==> config.mk <==
export PLATFORM = asap7
export DESIGN_NAME = arb2x1
export DESIGN_NICKNAME = d
export VERILOG_FILES = /design/src/rtl/arb2x1.sv
export SDC_FILE = /design/constraint.sdc
export NUM_CORES = 1
export LEC_CHECK = 0
export BUFFER_PORTS_ARGS = -buffer_cell BUFx3_ASAP7_75t_R
export CORE_MARGIN = 3
export CORE_UTILIZATION = 49
export CORNER = TC
export DETAILED_ROUTE_END_ITERATION = 6
export HOLD_SLACK_MARGIN = 3.0
export PLACE_DENSITY = 0.81
export SYNTH_ARGS = -nofsm -noshare
export SYNTH_HDL_FRONTEND = slang
export SYNTH_SLANG_ARGS = --single-unit
==> constraint.sdc <==
# times in ps, capacitances in fF
create_clock -name clk -period 447 [get_ports clk]
set_input_delay 111.75 -clock clk [delete_from_list [all_inputs] [get_ports clk]]
set_output_delay 111.75 -clock clk [all_outputs]
set_load 2 [all_outputs]
==> src/rtl/arb2x1.sv <==
// ---------------------------------------------------------------------------
// arb2x1 -- two-input round-robin arbiter with a one-word registered output.
//
// Two valid/ready producers compete for a single registered output slot.
// When both offer a word, the channel that did not win the previous accepted
// transfer is granted, so contention alternates 0,1,0,1,... The output
// register refills in the same cycle it drains, giving one word per cycle of
// sustained throughput with one cycle of latency.
//
// Ports:
//   clk        rising-edge clock for all state
//   rst_n      synchronous active-low reset
//   in0_valid  channel 0 offers a word
//   in0_data   channel 0 word (WIDTH bits)
//   in0_ready  channel 0 word accepted this cycle
//   in1_valid  channel 1 offers a word
//   in1_data   channel 1 word (WIDTH bits)
//   in1_ready  channel 1 word accepted this cycle
//   out_valid  out_data holds a word for the consumer
//   out_data   registered selected word (WIDTH bits)
//   out_ready  consumer accepts out_data this cycle
//   sel        registered source of out_data (0 = in0, 1 = in1)
// ---------------------------------------------------------------------------
module arb2x1 #(
    parameter int WIDTH = 8
) (
    input  logic             clk,
    input  logic             rst_n,
    input  logic             in0_valid,
    input  logic [WIDTH-1:0] in0_data,
    output logic             in0_ready,
    input  logic             in1_valid,
    input  logic [WIDTH-1:0] in1_data,
    output logic             in1_ready,
    output logic             out_valid,
    output logic [WIDTH-1:0] out_data,
    input  logic             out_ready,
    output logic             sel
);

    typedef enum logic {
        EMPTY = 1'b0,
        FULL  = 1'b1
    } state_t;

    state_t state, state_next;
    logic   last_grant;

    logic   load_en;
    logic   any_valid;
    logic   grant_idx;
    logic   accept;

    // Grant decision depends only on the valid lines and last_grant, never on
    // data, so the ready path stays short and data-independent.
    always_comb begin
        // NOTE: every signal driven here gets a default first so no path can
        // leave it unassigned and infer a latch.
        load_en    = 1'b0;
        any_valid  = 1'b0;
        grant_idx  = 1'b0;
        accept     = 1'b0;
        in0_ready  = 1'b0;
        in1_ready  = 1'b0;
        state_next = state;

        // The slot can take a word when empty, or when the held word leaves
        // on this same edge.
        load_en   = (state == EMPTY) || out_ready;
        any_valid = in0_valid || in1_valid;

        if (in0_valid && in1_valid) begin
            grant_idx = ~last_grant;
        end else begin
            grant_idx = in1_valid;
        end

        // Reset suppresses acceptance so no producer believes its word moved.
        accept = rst_n && any_valid && load_en;

        in0_ready = accept && (grant_idx == 1'b0);
        in1_ready = accept && (grant_idx == 1'b1);

        if (accept) begin
            state_next = FULL;
        end else if ((state == FULL) && out_ready) begin
            state_next = EMPTY;
        end
    end

    // NOTE: sequential state uses non-blocking assignments so every register
    // samples pre-edge values regardless of statement order.
    always_ff @(posedge clk) begin
        if (!rst_n) begin
            state <= EMPTY;
        end else begin
            state <= state_next;
        end
    end

    // Output word, its source and the round-robin pointer only move on an
    // accepted transfer; a drain without refill leaves them untouched.
    always_ff @(posedge clk) begin
        if (!rst_n) begin
            out_data   <= '0;
            sel        <= 1'b0;
            last_grant <= 1'b1;
        end else if (accept) begin
            out_data   <= grant_idx ? in1_data : in0_data;
            sel        <= grant_idx;
            last_grant <= grant_idx;
        end
    end

    assign out_valid = (state == FULL);

endmodule
==> results of run 1 <==
[state kept, by name, indices dropped and copies added (netlist names)]
signal      flops
last_grant      1
out_data        8
out_valid       1
sel             1
[worst max-delay path by stage]
stage | from | endpoint | slack (ps) | cells past startpoint
2_1_floorplan | rst_n | in0_ready | 121 | 5
3_3_place_gp | in0_valid | in1_ready | 91 | 5
4_1_cts | in0_valid | in1_ready | 90 | 5
5_1_grt | in0_valid | in1_ready | 83 | 5
3_5_place_dp | in0_valid | in1_ready | 90 | 5
6_report | in0_valid | in0_ready | 90 | 5
[routing by layer]
metal  vias to the layer above  part of all wire (%)  track usage (%)
M1                         313                     -                -
M2                         389                    26             4.42
M3                          49                    37             4.08
M4                          26                    22             3.75
M5                           2                    15             2.95
M6                           0                     0                0
M7                           -                     0                0
[Yosys cell counts]
| library cell | instances |
|---|---|
| INVx1 | 11 |
| OA211x2 | 8 |
| AOI211x1 | 1 |
| NOR2x1 | 2 |
| OA21x2 | 2 |
| DFFHQNx1 | 11 |
| AND3x1 | 9 |
| BUFx3 | 1 |
| AO21x1 | 16 |
| AOI21x1 | 2 |
| OR3x1 | 1 |
| BUFx2 | 1 |
| OR2x2 | 1 |
| AND2x4 | 1 |
| OAI21x1 | 2 |
| INVx2 | 1 |
| BUFx6f | 2 |
[cells by family after synthesis]
group,after synthesis,synth area share [%]
and+or+nand+nor,14,14.8
AOI/OAI and AO/OA,31,36.7
buffers and inverters,16,11.4
DFF,11,37.0
[worst reg2reg max path: cells and delay by family, from the launching register on]
family | cells | stage delay (ps)
flops | 1 | 84
compound gates | 3 | 112
[area by class of cell]
cell class / instances / area, µm²
Multi-Input combinational cell: 45 / 4.46
Timing Repair Buffer: 32 / 2.80
Sequential cell: 11 / 3.21
Inverter: 12 / 0.539
Clock buffer: 4 / 0.292
Fill cell: 87 / 3.60
Tap cell: 28 / 0.816
[report_power, final]
part	switching [mW]	internal (mW)	leakage (nW)
clock network	0.00984	0.00906	0.273
registers	0.00156	0.0327	2.49
logic	0.0103	0.0129	8.11
==> results.md, run 1 <==
* Outcome: completed
* Post-DRT Antenna Nets at 0
* Largest stage delay, worst path at 44 ps
* Syn avg cell area at 0.120 µm²
* I/O pin total at 33
* Worst slack, placed at 90.5 ps
* Number of max-cap violations at 0
* Die Y at 10.2 µm
* Fraction of layout cells with a size suffix above 1 at 47.1%
* Clk sink count at 11
* # port buffers at 32
* Core Area at 15.7 µm²
* Clk_skew at 1.69 ps
* Vias in the first global route at 778
* CP Launch Type: input pin
* Worst setup EP type: output port
* Largest delay share family, worst path: buffers and inverters
* DRC viols at 0
* Synth area leader: DFFHQNx1
* Worst slew pin tran at 86.2 ps
* Hold_ws at 58.8 ps
* Grt ovf at 0
* Most common cell after layout, fill and taps aside: BUFx3
* Max FO, Critical Path at 10
* Fmax at 2800 MHz
* CTS root buffer: BUFx2
* First-pass GRT wire length at 368 µm
* DR WL M3 at 91 µm
* Finished Layout Cells at 132
* Total power at 0.0763 mW
* Hold depth at 1
* Mapped Area at 8.66 µm²
* Wire length on M4 at 54 µm
* CP arrival at 246 ps
* Via count at 779
* Hold wc startpoint: sel
* Die area at 104 µm²
* Design Area, Final at 12.1 µm²
* Leak Pwr at 10.9 nW
* Hold Violations, Final at 0
* Path depth of the worst reg2reg path at 3
* P per Cell Area at 6300 nW/µm²
* Synth top area share at 37.0%
* Hold buffers post-CTS at 0
* Pin count of the biggest net entering global routing at 14
* WP buf/inv at 3
* Clock Latency Late Sink at 40 ps
* Setup violations, final at 0
* Clock tree buffer depth at 2
* Unrepaired setup endpoints after global routing: no
* Post-CTS Resized at 0
* Util after Layout at 77.1%
* Drt wl/cell at 1.86 µm
* Most frequent cells in the layout: 32 x BUFx3, 16 x AO21x1, 11 x INVx1, 11 x DFFHQNx1, 9 x AND3x1
* Cell chain of the critical path: BUFx3, INVx2, OAI21x1, AND2x4, BUFx3
* Area growth from synthesis to layout at 39.9%
* TritonCTS Buffers at 3
* Initial Util at 55.1%
* Reg2reg end: out_data[2]
* Diodes inserted at 0
* Hold EP: sel
* Critical Path RT at 335 ps
* R2R setup slack at 241 ps
* Net count reported at finish at 126
* Placed cell count at 128
* Synthesized flop and latch total at 11
* Iter 0 DRT Violations at 16
* CTS H-tree depth at 1
* Tmin final at 357 ps
* Final wirelength at 246 µm
* Register area share after synthesis at 37.0%
* Slew Viols, Final at 0
* Ranking of synthesized cells by area: DFFHQNx1 37%, AO21x1 16%, OA211x2 11%
* Yosys cell types at 17
* Area post-placement at 11.8 µm²
* Setup TNS at 0 ps
* Overall Global Routing Usage at 2.96%
* Crit-path slowest cell: OAI21x1
* Top cell by count, worst path: BUFx3
* Net Count, Synth at 93
* Yosys Warn Count at 1
* Syn Inst Count at 72
* Via-to-Cell Ratio at 5.90
* Clock-pin slew on the worst setup and hold paths at 21 ps
* Worst slew margin at 73.1%
* Post-DP HPWL at 208 µm
* R2r startpoint: last_grant
* Iteration count of the initial detailed-routing pass at 4
* CTS tree: built
* Fin worst setup slack at 89.7 ps
* M2 wire length at 64 µm
* Post-CTS setup buffers at 0
* Tightest Hold Check Type: reg -> reg
* Die Width at 10.2 µm
* Routability Congestion at 0.495
* Final period utilization at 79.9%
* Std cell rows at 14
* Peak supply drop at 0.00159 V
* Critical path class: in -> out
Note: power is estimated with default switching activity, not from simulation.
==> inputs of run 2 (changes only) <==
--- a/config.mk
+++ b/config.mk
@@ -7,11 +7,11 @@
 export LEC_CHECK = 0
 export BUFFER_PORTS_ARGS = -buffer_cell BUFx3_ASAP7_75t_R
 export CORE_MARGIN = 3
-export CORE_UTILIZATION = 49
+export CORE_UTILIZATION = 46
 export CORNER = TC
 export DETAILED_ROUTE_END_ITERATION = 6
 export HOLD_SLACK_MARGIN = 3.0
-export PLACE_DENSITY = 0.81
+export PLACE_DENSITY = 0.77
 export SYNTH_ARGS = -nofsm -noshare
 export SYNTH_HDL_FRONTEND = slang
 export SYNTH_SLANG_ARGS = --single-unit
==> constraint.sdc (replaced) <==
# times in ps, capacitances in fF
create_clock -name clk -period 350 [get_ports clk]
set_input_delay 87.5 -clock clk [delete_from_list [all_inputs] [get_ports clk]]
set_output_delay 87.5 -clock clk [all_outputs]
set_load 2 [all_outputs]
==> results.md, run 2 (synthesis results as in run 1) <==
* Die area at 107 µm²
* Via count at 776
* Setup TNS at 0 ps
* Worst slack, placed at 44.3 ps
* Peak supply drop at 0.00192 V
* Worst slew margin at 74.1%
* Most common cell after layout, fill and taps aside: BUFx3
* Fillers at 104
* Total power at 0.0978 mW
* CTS root buffer: BUFx2
* Pin count of the biggest net entering global routing at 14
* Clk sink count at 11
* Outcome: completed
* Fin worst setup slack at 43.1 ps
* Clk_skew at 2.20 ps
* Clock-pin slew on the worst setup and hold paths at 21 ps
* P per Cell Area at 7970 nW/µm²
* Worst setup EP type: output port
* Setup violations, final at 0
* Wire length on M4 at 45 µm
* Post-DP HPWL at 216 µm
* DRC viols at 0
* Hold buffers post-CTS at 0
* Clock network power share at 24.6%
* Final wirelength at 255 µm
* Top reg by flops: out_data
* Crit-path slowest cell: DFFHQNx1
* Clock Latency Late Sink at 39 ps
* Critical Path RT at 263 ps
* M2 wire length at 77 µm
* DR WL M3 at 95 µm
* Fmax at 3260 MHz
* # port buffers at 32
* Hold depth at 1
* Grt ovf at 0
* CP arrival at 219 ps
* Cell chain of the critical path: OAI21x1, AND2x4, BUFx3
* Finished Layout Cells at 135
* Most frequent cells in the layout: 33 x BUFx3, 16 x AO21x1, 11 x INVx1, 11 x DFFHQNx1, 9 x AND3x1
* Hold Violations, Final at 0
* Post-CTS setup buffers at 0
* Combinational Power Share at 30.7%
* CTS H-tree depth at 1
* Unrepaired setup endpoints after global routing: no
* Die Width at 10.3 µm
* Fraction of layout cells with a size suffix above 1 at 47.6%
* Overall Global Routing Usage at 2.83%
* Tightest Hold Check Type: reg -> reg
* Number of max-cap violations at 0
* Core Area at 17.3 µm²
* Tmin final at 307 ps
* Post-CTS Resized at 0
* Max FO, Critical Path at 11
* Net count reported at finish at 127
* CP Launch Type: flip-flop
* Leak Pwr at 11.0 nW
* Placed cell count at 131
* Final period utilization at 87.7%
* Clock tree buffer depth at 2
* Largest delay share family, worst path: flip-flops
* Drt wl/cell at 1.89 µm
* First-pass GRT wire length at 377 µm
* Storage cell area at 3.21 µm²
* Area used by multi-input combinational logic at 4.46 µm²
* Initial Util at 50.1%
* Path depth of the worst reg2reg path at 4
* CTS tree: built
* Post-DRT Antenna Nets at 0
* Iteration count of the initial detailed-routing pass at 2
* Die Y at 10.3 µm
* Critical path class: reg -> out
* WP buf/inv at 1
* I/O pin total at 33
* Util after Layout at 71.0%
* Routability Congestion at 0.499
* Vias in the first global route at 747
* Largest stage delay, worst path at 85 ps
* Worst slew pin tran at 82.9 ps
* TritonCTS Buffers at 3
* Register share of total power at 44.7%
* Area growth from synthesis to layout at 41.6%
* Int Pwr at 0.0700 mW
* Via-to-Cell Ratio at 5.75
* Net Sw Power at 0.0278 mW
* Stages on worst setup path at 3
* Switching Fraction at 28.4%
* Iter 0 DRT Violations at 16
* Max reg flops at 8
* Std cell rows at 15
* Slew Viols, Final at 0
* Diodes inserted at 0
run 2: worst paths after layout:
kind / from / endpoint / slack (ps)
worst max-delay path: last_grant / in0_ready / 43
worst max register to register: last_grant / out_data[0] / 132
worst min-delay path: sel / sel / 59
worst min register to register: sel / sel / 59
run 2: metrics by stage:
stage	area (µm²)	hold slack, ps
2_1_floorplan	8.66	56.4
3_3_place_gp	12.0	58.7
3_5_place_dp	12.0	58.7
4_1_cts	12.3	58.7
5_1_grt	12.3	64.1
6_report	12.3	59.4
run 2: per-layer routing:
| layer | part of all wire [%] | track usage, % | up-vias |
|---|---|---|---|
| M5 | 14 | 2.46 | 0 |
| M4 | 18 | 2.74 | 20 |
| M1 | - | - | 315 |
| M6 | 0 | 0 | 0 |
| M2 | 30 | 4.87 | 393 |
| M7 | 0 | 0 | - |
| M3 | 37 | 4.23 | 48 |
run 2: layout make-up:
cell class | count | area share (%)
Clock buffer | 4 | 2.38
Timing Repair Buffer | 33 | 23.5
Sequential cell | 11 | 26.2
Tap cell | 30 | 7.13
Inverter | 12 | 4.40
Multi-Input combinational cell | 45 | 36.4
run 2: power by group through the flow:
stage	clock network [mW]	registers [mW]	logic, mW
2_1_floorplan	0	0.0443	0.0195
3_3_place_gp	0	0.0451	0.0303
3_5_place_dp	0	0.0451	0.0304
4_1_cts	0.0240	0.0437	0.0306
5_1_grt	0.0248	0.0439	0.0316
6_report	0.0240	0.0437	0.0300
==> inputs of run 3 (changes only) <==
==> config.mk (replaced) <==
export PLATFORM = asap7
export DESIGN_NAME = arb2x1
export DESIGN_NICKNAME = d
export VERILOG_FILES = /design/src/rtl/arb2x1.sv
export SDC_FILE = /design/constraint.sdc
export NUM_CORES = 1
export LEC_CHECK = 0
export CORE_AREA = 3 3 7.1 7.3
export CORNER = TC
export DETAILED_ROUTE_END_ITERATION = 6
export DIE_AREA = 0 0 10.1 10.3
export DONT_BUFFER_PORTS = 1
export HOLD_SLACK_MARGIN = 3.0
export PLACE_DENSITY = 0.69
export RECOVER_POWER = 100
export SLEW_MARGIN = 20
export SYNTH_ARGS = -nofsm -noshare
export SYNTH_HDL_FRONTEND = slang
export SYNTH_SLANG_ARGS = --single-unit
==> results.md, run 3 (synthesis results as in run 1) <==
* DRC viols at 0
* Initial Util at 52.8%
* Area growth from synthesis to layout at 7.57%
* Die Width at 10.1 µm
* Iteration count of the initial detailed-routing pass at 2
* Most frequent cells in the layout: 16 x AO21x1, 11 x INVx1, 11 x DFFHQNx1
* Post-CTS setup buffers at 0
* Core Area at 16.4 µm²
* Clock-pin slew on the worst setup and hold paths at 21 ps
* Via count at 634
* Stages on worst setup path at 2
* Crit-path slowest cell: DFFHQNx1
* Iter 0 DRT Violations at 4
* Fillers at 94
* Path depth of the worst reg2reg path at 3
* CTS H-tree depth at 1
* Std cell rows at 15
* Worst slew margin at 74.7%
* Post-CTS Resized at 0
* Post-DP HPWL at 199 µm
* Via-to-Cell Ratio at 6.22
* Setup TNS at 0 ps
* Largest stage delay, worst path at 83 ps
* Hold Violations, Final at 0
* CP Launch Type: flip-flop
* Fraction of layout cells with a size suffix above 1 at 23.6%
* Finished Layout Cells at 102
* Outcome: completed
* Top reg by flops: out_data
* Grt ovf at 0
* Area post-placement at 9.08 µm²
* Vias in the first global route at 670
* Clk_skew at 2.49 ps
* Worst setup EP type: output port
* Final period utilization at 87.0%
* Cell chain of the critical path: OAI21x1, AND2x2
* Critical Path RT at 263 ps
* Overall Global Routing Usage at 2.93%
* Largest delay share family, worst path: flip-flops
* TritonCTS Buffers at 3
* Die Y at 10.3 µm
* Number of max-cap violations at 0
* Fmax at 3290 MHz
* Peak supply drop at 0.00214 V
* Worst slew pin tran at 81.1 ps
* CP arrival at 217 ps
* Drt wl/cell at 2.37 µm
* # port buffers at 0
* Clock Latency Late Sink at 40 ps
* Leak Pwr at 7.07 nW
* Max FO, Critical Path at 11
* Unrepaired setup endpoints after global routing: no
* Tightest Hold Check Type: in -> reg
* Critical path class: reg -> out
* CTS root buffer: BUFx2
* Design Area, Final at 9.32 µm²
* Util after Layout at 56.8%
* Slew Viols, Final at 0
* P per Cell Area at 9160 nW/µm²
* Routability Congestion at 0.470
* Diodes inserted at 0
* CTS tree: built
* WP buf/inv at 0
* Setup violations, final at 0
* First-pass GRT wire length at 359 µm
* Max reg flops at 8
* Storage cell area at 3.21 µm²
* Clock tree buffer depth at 2
* Placed cell count at 98
* Most common cell after layout, fill and taps aside: AO21x1
* Die area at 104 µm²
* Hold buffers post-CTS at 0
* Area used by multi-input combinational logic at 4.40 µm²
* Pin count of the biggest net entering global routing at 14
* I/O pin total at 33
* Post-DRT Antenna Nets at 0
* Clk sink count at 11
* Final wirelength at 242 µm
* Tmin final at 304 ps
* Hold depth at 2
* Net count reported at finish at 94
## run 3: area by class of cell
class	instances	area share [%]
clock buffers	4	3.13
inverters	12	5.79
multi-input cells	45	47.3
flip-flops and latches	11	34.4
well taps	30	9.39
## run 3: worst paths after layout
path	start	to	slack (ps)
worst max register to register	last_grant	out_data[3]	149
worst min-delay path	in1_valid	out_valid	51
worst min register to register	sel	sel	60
worst max-delay path	last_grant	in0_ready	46
## run 3: metal layers
layer	GRT usage (%)	vias up	wire length [µm]
M1	-	249	-
M2	3.95	303	59
M3	4.17	53	82
M4	2.99	27	44
M5	3.95	2	55
M6	0	0	0
M7	0	-	0
## run 3: per-stage QoR
stage	power (mW)	hold WS, ps	worst slack, ps
2_1_floorplan	0.0637	56.4	72.1
3_3_place_gp	0.0633	58.5	83.2
3_5_place_dp	0.0634	58.6	83.6
4_1_cts	0.0864	50.3	42.3
5_1_grt	0.0883	50.6	34.6
6_report	0.0853	51.1	45.6
## run 3: power breakdown
part	switching, mW	leakage (nW)	internal [mW]
clock network	0.0124	0.273	0.0116
registers	0.00195	2.49	0.0417
logic	0.00972	4.30	0.00791
## run 3: worst register-to-register path, delay by kind of cell (launching register included)
kind / cells / stage delay, ps
compound gates: 3 / 106
flops: 1 / 83
